--- src/rtl/bcd_display_scanner_if.sv ---
// Bundle for the BCD scanner: digit load side and display drive side.
// Ports: load, bcd_d0..bcd_d2 (digit source -> scanner); seg, an, err, frame_done (scanner -> display).
// master = digit source / observer, slave = scanner.
interface bcd_display_scanner_if;
  logic       load;
  logic [3:0] bcd_d0;
  logic [3:0] bcd_d1;
  logic [3:0] bcd_d2;
  logic [6:0] seg;
  logic [2:0] an;
  logic       err;
  logic       frame_done;

  modport master (
    output load, bcd_d0, bcd_d1, bcd_d2,
    input  seg, an, err, frame_done
  );

  modport slave (
    input  load, bcd_d0, bcd_d1, bcd_d2,
    output seg, an, err, frame_done
  );
endinterface

--- src/rtl/bcd_display_scanner.sv ---
// Latches three BCD digits and time-multiplexes them onto a 3-digit 7-segment display.
// Latency: a load is visible on seg one cycle later; each digit is held SCAN_DIV cycles.
// No backpressure: load is accepted every cycle. Ports: clk, clear (sync, active-high), bus (slave modport).
module bcd_display_scanner #(
  parameter int SCAN_DIV = 4,
  parameter bit BLANK_LZ = 1'b1
) (
  input  logic                    clk,
  input  logic                    clear,
  bcd_display_scanner_if.slave    bus
);

  localparam int PW = (SCAN_DIV > 1) ? $clog2(SCAN_DIV) : 1;

  logic [PW-1:0] presc;
  logic          presc_last;
  logic [1:0]    idx;
  logic [1:0]    idx_nxt;
  logic [3:0]    l0, l1, l2;
  logic          err_q;
  logic          frame_done_q;
  logic [6:0]    seg_c;
  logic [2:0]    an_c;
  logic          blank_tens;
  logic          blank_hund;

  function automatic logic [6:0] seg_of(input logic [3:0] v);
    logic [6:0] s;
    case (v)
      4'd0:    s = 7'b0111111;
      4'd1:    s = 7'b0000110;
      4'd2:    s = 7'b1011011;
      4'd3:    s = 7'b1001111;
      4'd4:    s = 7'b1100110;
      4'd5:    s = 7'b1101101;
      4'd6:    s = 7'b1111101;
      4'd7:    s = 7'b0000111;
      4'd8:    s = 7'b1111111;
      4'd9:    s = 7'b1101111;
      default: s = 7'b1000000;
    endcase
    return s;
  endfunction

  assign presc_last = (presc == PW'(SCAN_DIV - 1));

  // Index state register, plus the prescaler, digit latches and flags.
  always_ff @(posedge clk) begin
    if (clear) begin
      presc        <= '0;
      idx          <= 2'd0;
      l0           <= 4'd0;
      l1           <= 4'd0;
      l2           <= 4'd0;
      err_q        <= 1'b0;
      frame_done_q <= 1'b0;
    end else begin
      presc        <= presc_last ? '0 : presc + PW'(1);
      idx          <= idx_nxt;
      // Frame ends on the edge that takes the hundreds slot back to ones.
      frame_done_q <= presc_last && (idx == 2'd2);
      if (bus.load) begin
        l0    <= bus.bcd_d0;
        l1    <= bus.bcd_d1;
        l2    <= bus.bcd_d2;
        err_q <= (bus.bcd_d0 > 4'd9) || (bus.bcd_d1 > 4'd9) || (bus.bcd_d2 > 4'd9);
      end
    end
  end

  // Next-state: advance at slot end; the illegal index 3 recovers on the next edge.
  always_comb begin
    idx_nxt = idx;
    if (idx == 2'd3)
      idx_nxt = 2'd0;
    else if (presc_last)
      idx_nxt = (idx == 2'd2) ? 2'd0 : idx + 2'd1;
  end

  // A non-BCD digit is nonzero, so it naturally stops blanking below it.
  assign blank_hund = BLANK_LZ && (l2 == 4'd0);
  assign blank_tens = BLANK_LZ && (l2 == 4'd0) && (l1 == 4'd0);

  // Outputs decoded from the index and latched digits.
  always_comb begin
    an_c  = 3'b000;
    seg_c = 7'b0000000;
    case (idx)
      2'd0: begin
        an_c  = 3'b001;
        seg_c = seg_of(l0);
      end
      2'd1: begin
        an_c  = 3'b010;
        seg_c = blank_tens ? 7'b0000000 : seg_of(l1);
      end
      2'd2: begin
        an_c  = 3'b100;
        seg_c = blank_hund ? 7'b0000000 : seg_of(l2);
      end
      default: begin
        an_c  = 3'b000;
        seg_c = 7'b0000000;
      end
    endcase
  end

  assign bus.seg        = seg_c;
  assign bus.an         = an_c;
  assign bus.err        = err_q;
  assign bus.frame_done = frame_done_q;

endmodule

--- src/flat_wrapper.sv ---
// flat-port wrapper written by rule: the top's interface ports become plain ports
module bcd_display_scanner_flat 
#(
  parameter int SCAN_DIV = 4,
  parameter bit BLANK_LZ = 1'b1
)
  (clk, clear, bus_load, bus_bcd_d0, bus_bcd_d1, bus_bcd_d2, bus_seg, bus_an, bus_err, bus_frame_done);
  bcd_display_scanner_if bus_i ();
  input  logic clk;
  input  logic clear;
  input wire logic [$bits(bus_i.load)-1:0] bus_load;
  input wire logic [$bits(bus_i.bcd_d0)-1:0] bus_bcd_d0;
  input wire logic [$bits(bus_i.bcd_d1)-1:0] bus_bcd_d1;
  input wire logic [$bits(bus_i.bcd_d2)-1:0] bus_bcd_d2;
  output wire logic [$bits(bus_i.seg)-1:0] bus_seg;
  output wire logic [$bits(bus_i.an)-1:0] bus_an;
  output wire logic [$bits(bus_i.err)-1:0] bus_err;
  output wire logic [$bits(bus_i.frame_done)-1:0] bus_frame_done;
  assign bus_i.load = bus_load;
  assign bus_i.bcd_d0 = bus_bcd_d0;
  assign bus_i.bcd_d1 = bus_bcd_d1;
  assign bus_i.bcd_d2 = bus_bcd_d2;
  assign bus_seg = bus_i.seg;
  assign bus_an = bus_i.an;
  assign bus_err = bus_i.err;
  assign bus_frame_done = bus_i.frame_done;
  bcd_display_scanner #(.SCAN_DIV(SCAN_DIV), .BLANK_LZ(BLANK_LZ)) u_core (.clk(clk), .clear(clear), .bus(bus_i));
endmodule
--- config.mk ---
export PLATFORM = ihp-sg13g2
export DESIGN_NAME = bcd_display_scanner_flat
export DESIGN_NICKNAME = d
export VERILOG_FILES = /design/src/rtl/bcd_display_scanner_if.sv /design/src/rtl/bcd_display_scanner.sv /design/src/flat_wrapper.sv
export SDC_FILE = /design/constraint.sdc
export NUM_CORES = 1
export LEC_CHECK = 0
export BUFFER_PORTS_ARGS = -buffer_cell sg13g2_buf_2
export CAP_MARGIN = 30
export CORE_MARGIN = 22
export CORE_UTILIZATION = 45
export DETAILED_ROUTE_END_ITERATION = 8
export GPL_TIMING_DRIVEN = 1
export PLACE_DENSITY_LB_ADDON = 0.25
export SETUP_SLACK_MARGIN = 0.05
export SLEW_MARGIN = 20
export SYNTH_ARGS = -nofsm -noshare
export SYNTH_HDL_FRONTEND = slang
export SYNTH_SLANG_ARGS = --single-unit
--- constraint.sdc ---
create_clock -name clk -period 1.08 [get_ports clk]
set_input_delay 0.162 -clock clk [delete_from_list [all_inputs] [get_ports clk]]
set_output_delay 0.162 -clock clk [all_outputs]
set_load 0.02 [all_outputs]
==> flow_metrics.env, run 1 <==
export IMPL_status="complete, but fails checks"
export IMPL_violations="setup timing"
export IMPL_cp_required_ps=920
export IMPL_skew_ps=5.29
export IMPL_io_pins=27
export IMPL_grt_max_degree=9
export IMPL_gp_congestion=0.529
export IMPL_ys_seq_elements=39
export IMPL_final_cell_mix="39 x tiehi, 37 x dfrbpq_1, 25 x o21ai_1, 25 x buf_2"
export IMPL_antenna_found_initial=0
export IMPL_clock_latency_ps=220
export IMPL_die_area_sq_um=17600
export IMPL_relSlewSlack_pct=87.3
export IMPL_area_growth_syn_to_layout_pct=23.5
export IMPL_syn_area_per_cell_sq_um=18.0
export IMPL_critPathKind="reg2out"
export IMPL_diodes=0
export IMPL_synth_warnings=1
export IMPL_start_util_pct=46.0
export IMPL_synth_cell_types=30
export IMPL_firstDrtPassIters=4
export IMPL_cp_startpoint="u_core.l2[1]"
export IMPL_slowest_stage="dfrbpq_1"
export IMPL_drv_slew=0
export IMPL_final_common_cell="tiehi"
export IMPL_worstMarginPinSlew_ps=318
export IMPL_detail_route_wl_per_cell_um=20.6
export IMPL_r2r_start="u_core.l2[2]"
export IMPL_drc=0
export IMPL_hold_path_class="in2reg"
export IMPL_leakagePower_nw=229
export IMPL_rsz0062_at_grt="true"
export IMPL_place_area_sq_um=4060
export IMPL_min_delay_start="bus_bcd_d2[0]"
export IMPL_port_buffers=26
export IMPL_die_y_um=133
export IMPL_grt_remaining_overflow=0
export IMPL_viasPerCell=5.51
export IMPL_dr_total_vias=1548
export IMPL_arrival_ps=1060
export IMPL_cp_num_buf_inv=2
export IMPL_cp_slowest_stage_delay_ps=200
export IMPL_clk_pin_slew_ps=40
export IMPL_ctsHoldBuffers=0
export IMPL_nets=297
export IMPL_grtUsageTotal_pct=4.77
export IMPL_syn_instance_count=196
export IMPL_cp_max_fo=7
export IMPL_final_setup_viol_count=7
export IMPL_drv_fanout=0
export IMPL_final_area_sq_um=4360
export IMPL_yosys_area_top_type="dfrbpq_1"
export IMPL_taps=0
export IMPL_cts_sinks=39
export IMPL_dp_cells=270
export IMPL_clock_path_buffers=2
export IMPL_finalCritPeriodShare_pct=113
export IMPL_synth_area_leaders="dfrbpq_1 54%, o21ai_1 6.4%, nand2_1 5.8%"
export IMPL_row_count=23
export IMPL_fill_cells=425
export IMPL_grt_pass1_vias=1566
export IMPL_drtAntennaViolNets=0
export IMPL_ys_seq_area_share_pct=54.1
export IMPL_yosys_area_top_type_share_pct=54.1
export IMPL_cap_violations=0
export IMPL_cts_buffers_inserted=9
export IMPL_ctsHtreeMaxLevel=3
export IMPL_grt_first_pass_wirelength_um=9050
export IMPL_hpwl_um=4570
export IMPL_coreArea_sq_um=7680
export IMPL_ir_drop_mv=11.6
export IMPL_stdcell_count=281
export IMPL_p_per_area_nw_per_um2=709
export IMPL_crit_family="simple AND/OR/NAND/NOR gates"
export IMPL_synth_area_sq_um=3530
export IMPL_worst_slack_ps=-144
export IMPL_root_buffer="buf_4"
export IMPL_wirelength_um=5800
export IMPL_worstSetupEndpointType="output pin"
export IMPL_fin_crit_ps=1220
export IMPL_drt_iter0_markers=100
export IMPL_startpoint_type="flop"
export IMPL_path_cells="nor4_2, buf_2, nor2_2, a22oi_1, nand2_2, buf_8"
export IMPL_clock_fmax_mhz=817
export IMPL_drive_gt1_share_pct=27.4
export IMPL_post_route_util_pct=56.8
export IMPL_cts_tree="done"
export IMPL_die_w_um=133
export IMPL_hold_viol=0
## kinds of logic after synthesis
group	share of synthesized area, %
buffers and inverters	6.32
other	0.205
AOI/OAI and AO/OA	16.1
and+or+nand+nor	17.0
muxes	4.62
DFF	54.1
xor gates and xnor gates	1.64
## worst reg2reg max path, stage delays in order (launching register included)
cell	delay [ps]
dfrbpq_2	190
buf_1	70
mux2_1	110
nand2_2	70
inv_2	70
and3_1	110
nor4_2	130
## power by group
part	internal, mW	switching [mW]	total (mW)
logic	0.193	0.212	0.406
clock network	0.308	0.307	0.615
registers	2.04	0.0344	2.07
total	2.54	0.554	3.09
## area by class of cell
cell class | instances | area, sq um | share of cell area, %
Inverter | 13 | 90.7 | 2.08
Sequential cell | 39 | 1910 | 43.9
Clock inverter | 1 | 5.44 | 0.125
Timing Repair Buffer | 42 | 472 | 10.8
Multi-Input combinational cell | 138 | 1470 | 33.6
Tie cell | 39 | 283 | 6.49
Clock buffer | 9 | 131 | 2.99
## timing repair
action,CTS,global route
setup buffers,1,0
gates resized for setup,22,4
endpoints found under the setup margin,8,8
pin swaps,13,8
## worst paths after layout
check,slack (ps),depth (start not counted),end
setup / recovery,-140,6,bus_seg[4]
hold / removal,190,3,u_core.l2[0]
setup reg to reg,180,6,flop
hold reg to reg,270,1,u_core.presc[0]
## cells in the mapped netlist
cell type and n:
buf_8 1, inv_4 1, o21ai_1 25, a21oi_1 9, nand3_1 3, nor2_1 10, nand3b_1 3, nor4_1 2
nor2b_1 4, inv_2 8, nand2b_1 6, xor2_1 1, nor4_2 1, tiehi 1, mux2_1 9, nand4_1 1
dfrbpq_1 39, buf_2 2, inv_1 4, and3_1 1, nand2_1 28, xnor2_1 3, or2_1 1, a22oi_1 13
and4_1 1, buf_16 2, a21oi_2 3, a21o_1 6, nor3_1 4, nand2_2 4
## metal layers
layer   wire length (um)  vias to the layer above  global-route usage (%)
Metal1                 -                      845                       -
Metal2              2930                      689                    11.3
Metal3              2780                       14                    8.06
Metal4                87                        0                   0.107
Metal5                 0                        -                       0
## through the flow
step                setup WS [ps]  setup TNS [ps]  hold slack, ps  power, mW
floorplan                     192               0             249       2.32
global placement            -2.76           -5.94             257       2.43
detailed placement          -22.3           -59.7             262       2.43
CTS                          -160           -1080             188       3.11
global route                 -234           -1550             181       3.21
finish                       -144            -873             194       3.09
Note: power is estimated with default switching activity, not from simulation.
==> run 2: changes to the inputs <==
--- a/config.mk
+++ b/config.mk
@@ -9,6 +9,7 @@
 export CAP_MARGIN = 30
 export CORE_MARGIN = 22
 export CORE_UTILIZATION = 45
+export CTS_BUF_LIST = sg13g2_buf_8
 export DETAILED_ROUTE_END_ITERATION = 8
 export GPL_TIMING_DRIVEN = 1
 export PLACE_DENSITY_LB_ADDON = 0.25
==> run 2 against run 1 <==
  * The run still ends with setup timing unresolved
  * Critical endpoint unchanged
  * Wire length increased by 1.8%
  * Critical path depth unchanged
  * Maximum frequency rose by 4.9%
  * Sequential power about the same
  * Sequential share of layout area fell by 0.88 points
  * Register-to-register slack hardly changed
==> flow_metrics.env, run 2 (synthesized netlist as in run 1, its figures left out) <==
export IMPL_firstDrtPassIters=4
export IMPL_violations="setup timing"
export IMPL_diodes=0
export IMPL_die_area_sq_um=17600
export IMPL_drv_slew=0
export IMPL_slowest_stage="dfrbpq_1"
export IMPL_cts_sinks=39
export IMPL_worstSetupEndpointType="output pin"
export IMPL_coreArea_sq_um=7680
export IMPL_critPathKind="reg2out"
export IMPL_hold_path_class="in2reg"
export IMPL_row_count=23
export IMPL_drt_iter0_markers=78
export IMPL_cts_buffers_inserted=9
export IMPL_rsz0062_at_grt="true"
export IMPL_start_util_pct=46.0
export IMPL_power_switching_uw=614
export IMPL_final_cell_mix="39 x tiehi, 37 x dfrbpq_1, 25 x o21ai_1, 25 x buf_2"
export IMPL_viasPerCell=5.51
export IMPL_clock_latency_ps=170
export IMPL_status="complete, but fails checks"
export IMPL_drive_gt1_share_pct=27.3
export IMPL_dr_total_vias=1554
export IMPL_drtAntennaViolNets=0
export IMPL_startpoint_type="flop"
export IMPL_clk_pin_slew_ps=30
export IMPL_fill_cells=419
export IMPL_grt_remaining_overflow=0
export IMPL_cts_tree="done"
export IMPL_detail_route_wl_per_cell_um=20.9
export IMPL_skew_ps=2.46
export IMPL_cp_required_ps=920
export IMPL_worstMarginPinSlew_ps=317
export IMPL_clock_fmax_mhz=857
export IMPL_relSlewSlack_pct=87.4
export IMPL_io_pins=27
export IMPL_gp_congestion=0.529
export IMPL_wirelength_um=5910
export IMPL_holdWs_ps=253
export IMPL_hold_viol=0
export IMPL_nets=298
export IMPL_p_sw_share_pct=17.7
export IMPL_grt_max_degree=9
export IMPL_hpwl_um=4570
export IMPL_taps=0
export IMPL_ir_drop_mv=5.52
export IMPL_cp_slowest_stage_delay_ps=180
export IMPL_worst_slack_ps=-87.2
export IMPL_final_common_cell="tiehi"
export IMPL_die_y_um=133
export IMPL_area_growth_syn_to_layout_pct=26.0
export IMPL_clock_path_buffers=2
export IMPL_p_per_area_nw_per_um2=778
export IMPL_drc=0
export IMPL_path_cells="nor4_2, buf_2, nor2_2, a22oi_1, nand2_2, buf_8"
export IMPL_root_buffer="buf_8"
export IMPL_cp_max_fo=7
export IMPL_cp_num_buf_inv=2
export IMPL_arrival_ps=1010
export IMPL_fin_crit_ps=1170
export IMPL_final_setup_viol_count=7
export IMPL_power_frac_comb_pct=11.8
export IMPL_crit_family="simple AND/OR/NAND/NOR gates"
export IMPL_cap_violations=0
export IMPL_leakagePower_nw=226
export IMPL_grt_first_pass_wirelength_um=9150
export IMPL_ctsHoldBuffers=0
export IMPL_clkPwrFrac_pct=28.2
export IMPL_p_seq_share_pct=60.0
export IMPL_die_w_um=133
export IMPL_grt_pass1_vias=1549
export IMPL_drv_fanout=0
export IMPL_port_buffers=26
export IMPL_ctsHtreeMaxLevel=3
export IMPL_antenna_found_initial=0
export IMPL_p_int_mw=2.85
export IMPL_grtUsageTotal_pct=4.92
export IMPL_finalCritPeriodShare_pct=108
export IMPL_pre_cts_slack_ps=-22.3
-- run 2: cell types whose count changed in the layout (fill, tap and decap cells not counted), sizes merged --
cell | previous run | this run
buf | 51 | 52
-- run 2: power by group through the flow --
stage | combinational [mW] | sequential, mW | clock, mW
after floorplan | 0.245 | 2.08 | 0
after global routing | 0.449 | 2.08 | 1.06
after CTS | 0.407 | 2.08 | 1.00
after detailed placement | 0.346 | 2.09 | 0
final | 0.409 | 2.08 | 0.978
after global placement | 0.344 | 2.09 | 0
-- run 2: tightest hold or removal path, stage by stage --
cell     delay, ps
buf_2           60
nand2_1         40
a21oi_2        110
-- run 2: cell type report --
type / count / area, sq um / area share [%]
Multi-Input combinational cell: 138 / 1470 / 33.0
Clock inverter: 1 / 5.44 / 0.122
Tie cell: 39 / 283 / 6.36
Sequential cell: 39 / 1910 / 43.0
Inverter: 13 / 90.7 / 2.04
Timing Repair Buffer: 43 / 479 / 10.8
Clock buffer: 9 / 212 / 4.77
-- run 2: what timing repair did --
item | CTS | global route
resized for setup | 24 | 2
gates cloned | 0 | 0
endpoints found under the setup margin | 7 | 8
pin swaps | 12 | 5
setup buffers | 1 | 1
-- run 2: worst paths after layout --
check	startpoint	to	slack [ps]	cells after the start
max	u_core.l2[3]	bus_seg[4]	-90	6
min reg2reg	u_core.presc[0]	u_core.presc[0]	270	1
min	bus_bcd_d2[0]	u_core.l2[0]	250	3
max reg2reg	u_core.l2[2]	flop	180	6
-- run 2: through the flow --
step	total power [mW]	util, %	std cells	setup TNS, ps	area [sq um]
2_1_floorplan	2.32	-	234	0	3810
3_3_place_gp	2.43	52.8	270	-5.94	4060
3_5_place_dp	2.43	52.8	270	-59.7	4060
4_1_cts	3.49	57.8	281	-644	4440
5_1_grt	3.59	58.0	282	-1020	4450
6_report	3.47	58.0	282	-501	4450
-- run 2: routing by layer --
layer	share of wire, %	routed length (um)	track usage [%]	up-vias
Metal1	-	-	-	845
Metal2	50	2980	11.9	689
Metal3	48	2810	8.10	20
Metal4	2.0	116	0.107	0
Metal5	0	0	0	-
==> run 3: changes to the inputs <==
==> constraint.sdc (replaced) <==
create_clock -name clk -period 1.31 [get_ports clk]
set_input_delay 0.1965 -clock clk [delete_from_list [all_inputs] [get_ports clk]]
set_output_delay 0.1965 -clock clk [all_outputs]
set_load 0.02 [all_outputs]
==> run 3 against run 2 <==
  * The flow now finishes without violations
  * Global-route usage fell by 0.11 points
  * Via count is 2.8% lower
  * Clock power down 17%
  * Power shrank 19%
  * Critical path depth did not move
  * First-iteration DRC count grew 15%
  * Register-to-register slack improved by 260 ps
  * Clock skew barely moved
  * Core utilization fell by 2.8 points
  * Largest cell class unchanged
  * Highest routed layer unchanged
==> flow_metrics.env, run 3 (synthesized netlist as in run 1, its figures left out) <==
export IMPL_p_seq_share_pct=60.9
export IMPL_crit_cells=6
export IMPL_drc=0
export IMPL_row_count=23
export IMPL_grt_busiest_layer="Metal2"
export IMPL_r2r_start="u_core.l1[3]"
export IMPL_power_frac_comb_pct=10.0
export IMPL_grt_pass1_vias=1547
export IMPL_worst_slack_ps=140
export IMPL_path_cells="nor4_2, buf_2, nor2_2, a22oi_1, nand2_1, buf_2"
export IMPL_die_w_um=133
export IMPL_ctsHtreeMaxLevel=3
export IMPL_fin_crit_ps=1170
export IMPL_drt_iter0_markers=90
export IMPL_cap_violations=0
export IMPL_cp_slowest_stage_delay_ps=180
export IMPL_crit_top_cell="buf_2"
export IMPL_relSlewSlack_pct=91.5
export IMPL_crit_family="simple AND/OR/NAND/NOR gates"
export IMPL_area_growth_syn_to_layout_pct=19.8
export IMPL_drive_gt1_share_pct=22.0
export IMPL_clkPwrFrac_pct=29.1
export IMPL_pre_cts_slack_ps=51.8
export IMPL_slowest_stage="dfrbpq_1"
export IMPL_cp_required_ps=1110
export IMPL_skew_ps=2.78
export IMPL_gp_congestion=0.532
export IMPL_cp_max_fo=7
export IMPL_clock_latency_ps=170
export IMPL_grt_max_degree=9
export IMPL_root_buffer="buf_8"
export IMPL_die_area_sq_um=17600
export IMPL_final_cell_mix="39 x dfrbpq_1, 39 x tiehi, 28 x nand2_1, 28 x buf_2, 25 x o21ai_1"
export IMPL_clock_path_buffers=2
export IMPL_nets=289
export IMPL_place_area_sq_um=3970
export IMPL_hold_path_class="in2reg"
export IMPL_status="finished, final reports clean"
export IMPL_reg2reg_slack_ps=440
export IMPL_dr_total_vias=1510
export IMPL_firstDrtPassIters=4
export IMPL_hold_viol=0
export IMPL_grt_util_metal2_pct=11.7
export IMPL_clock_fmax_mhz=855
export IMPL_io_pins=27
export IMPL_grt_use_metal3_pct=7.92
export IMPL_rsz0062_at_grt="false"
export IMPL_power_switching_uw=498
export IMPL_ir_drop_mv=5.91
export IMPL_rr_worst_depth=5
export IMPL_finalCritPeriodShare_pct=89.3
export IMPL_antenna_found_initial=0
export IMPL_cp_startpoint="u_core.l2[3]"
export IMPL_port_buffers=26
export IMPL_clk_pin_slew_ps=30
export IMPL_worstSetupEndpointType="output pin"
export IMPL_taps=0
export IMPL_drv_fanout=0
export IMPL_die_y_um=133
export IMPL_startpoint_type="flop"
export IMPL_cp_num_buf_inv=2
export IMPL_start_util_pct=46.0
export IMPL_drv_slew=0
export IMPL_worstMarginPinSlew_ps=214
export IMPL_viasPerCell=5.53
export IMPL_grtUsagemetal4_pct=0
export IMPL_arrival_ps=970
export IMPL_final_setup_viol_count=0
export IMPL_grtUsageTotal_pct=4.81
export IMPL_final_area_sq_um=4230
export IMPL_cts_sinks=39
export IMPL_wirelength_um=5740
export IMPL_hpwl_um=4570
export IMPL_coreArea_sq_um=7680
export IMPL_leakagePower_nw=236
export IMPL_p_sw_share_pct=17.8
export IMPL_diodes=0
export IMPL_crit_end="bus_seg[5]"
export IMPL_cts_buffers_inserted=9
export IMPL_cts_tree="done"
export IMPL_grt_first_pass_wirelength_um=9190
export IMPL_fin_setup_tns_ps=0
export IMPL_critPathKind="reg2out"
export IMPL_grt_remaining_overflow=0
export IMPL_drtAntennaViolNets=0
export IMPL_p_int_mw=2.31
export IMPL_p_per_area_nw_per_um2=662
export IMPL_detail_route_wl_per_cell_um=21.0
[run 3: power groups by stage]
stage / sequential [mW] / clock (mW) / combinational [mW]
2_1_floorplan: 1.71 / 0 / 0.202
3_3_place_gp: 1.72 / 0 / 0.273
3_5_place_dp: 1.72 / 0 / 0.275
4_1_cts: 1.71 / 0.833 / 0.282
5_1_grt: 1.71 / 0.872 / 0.314
6_report: 1.71 / 0.815 / 0.280
[run 3: stage by stage]
step,utilization [%],power [mW],instances,hold slack [ps]
final,55.2,2.80,273,227
after global routing,55.2,2.90,273,229
after CTS,55.0,2.82,273,221
after detailed placement,51.7,2.00,262,266
after global placement,51.7,1.99,262,262
after floorplan,-,1.91,234,249
[run 3: metal layers]
metal	vias up	wire (um)
Metal5	-	0
Metal4	0	63
Metal3	12	2730
Metal2	667	2950
Metal1	831	-
[run 3: how the worst min path moves through the flow]
stage	to	slack (ps)	cells past startpoint	from
2_1_floorplan	u_core.presc[0]	250	1	u_core.presc[0]
3_3_place_gp	u_core.presc[0]	260	1	u_core.presc[0]
3_5_place_dp	u_core.presc[0]	270	1	u_core.presc[0]
4_1_cts	u_core.bus.err	220	2	clear
5_1_grt	u_core.bus.err	230	2	clear
6_report	u_core.bus.err	230	2	clear
[run 3: cell type report]
class,instances,area [sq um]
Multi-Input combinational cell,138,1430
Timing Repair Buffer,34,305
Clock buffer,9,212
Clock inverter,1,5.44
Tie cell,39,283
Sequential cell,39,1910
Inverter,13,90.7
Fill cell,434,3440
[run 3: what timing repair did]
item / in CTS / in global routing
pin swaps: 1 / 1
hold buffers: 0 / 0
endpoints found under the setup margin: 7 / 7
setup buffers: 1 / 0
gates resized for setup: 3 / 2
[run 3: worst register-to-register path: stages (launching register included)]
cell and delay [ps]:
dfrbpq_1 190, mux2_1 120, nand2_1 80, inv_1 120, a21o_1 130, a22oi_1 90
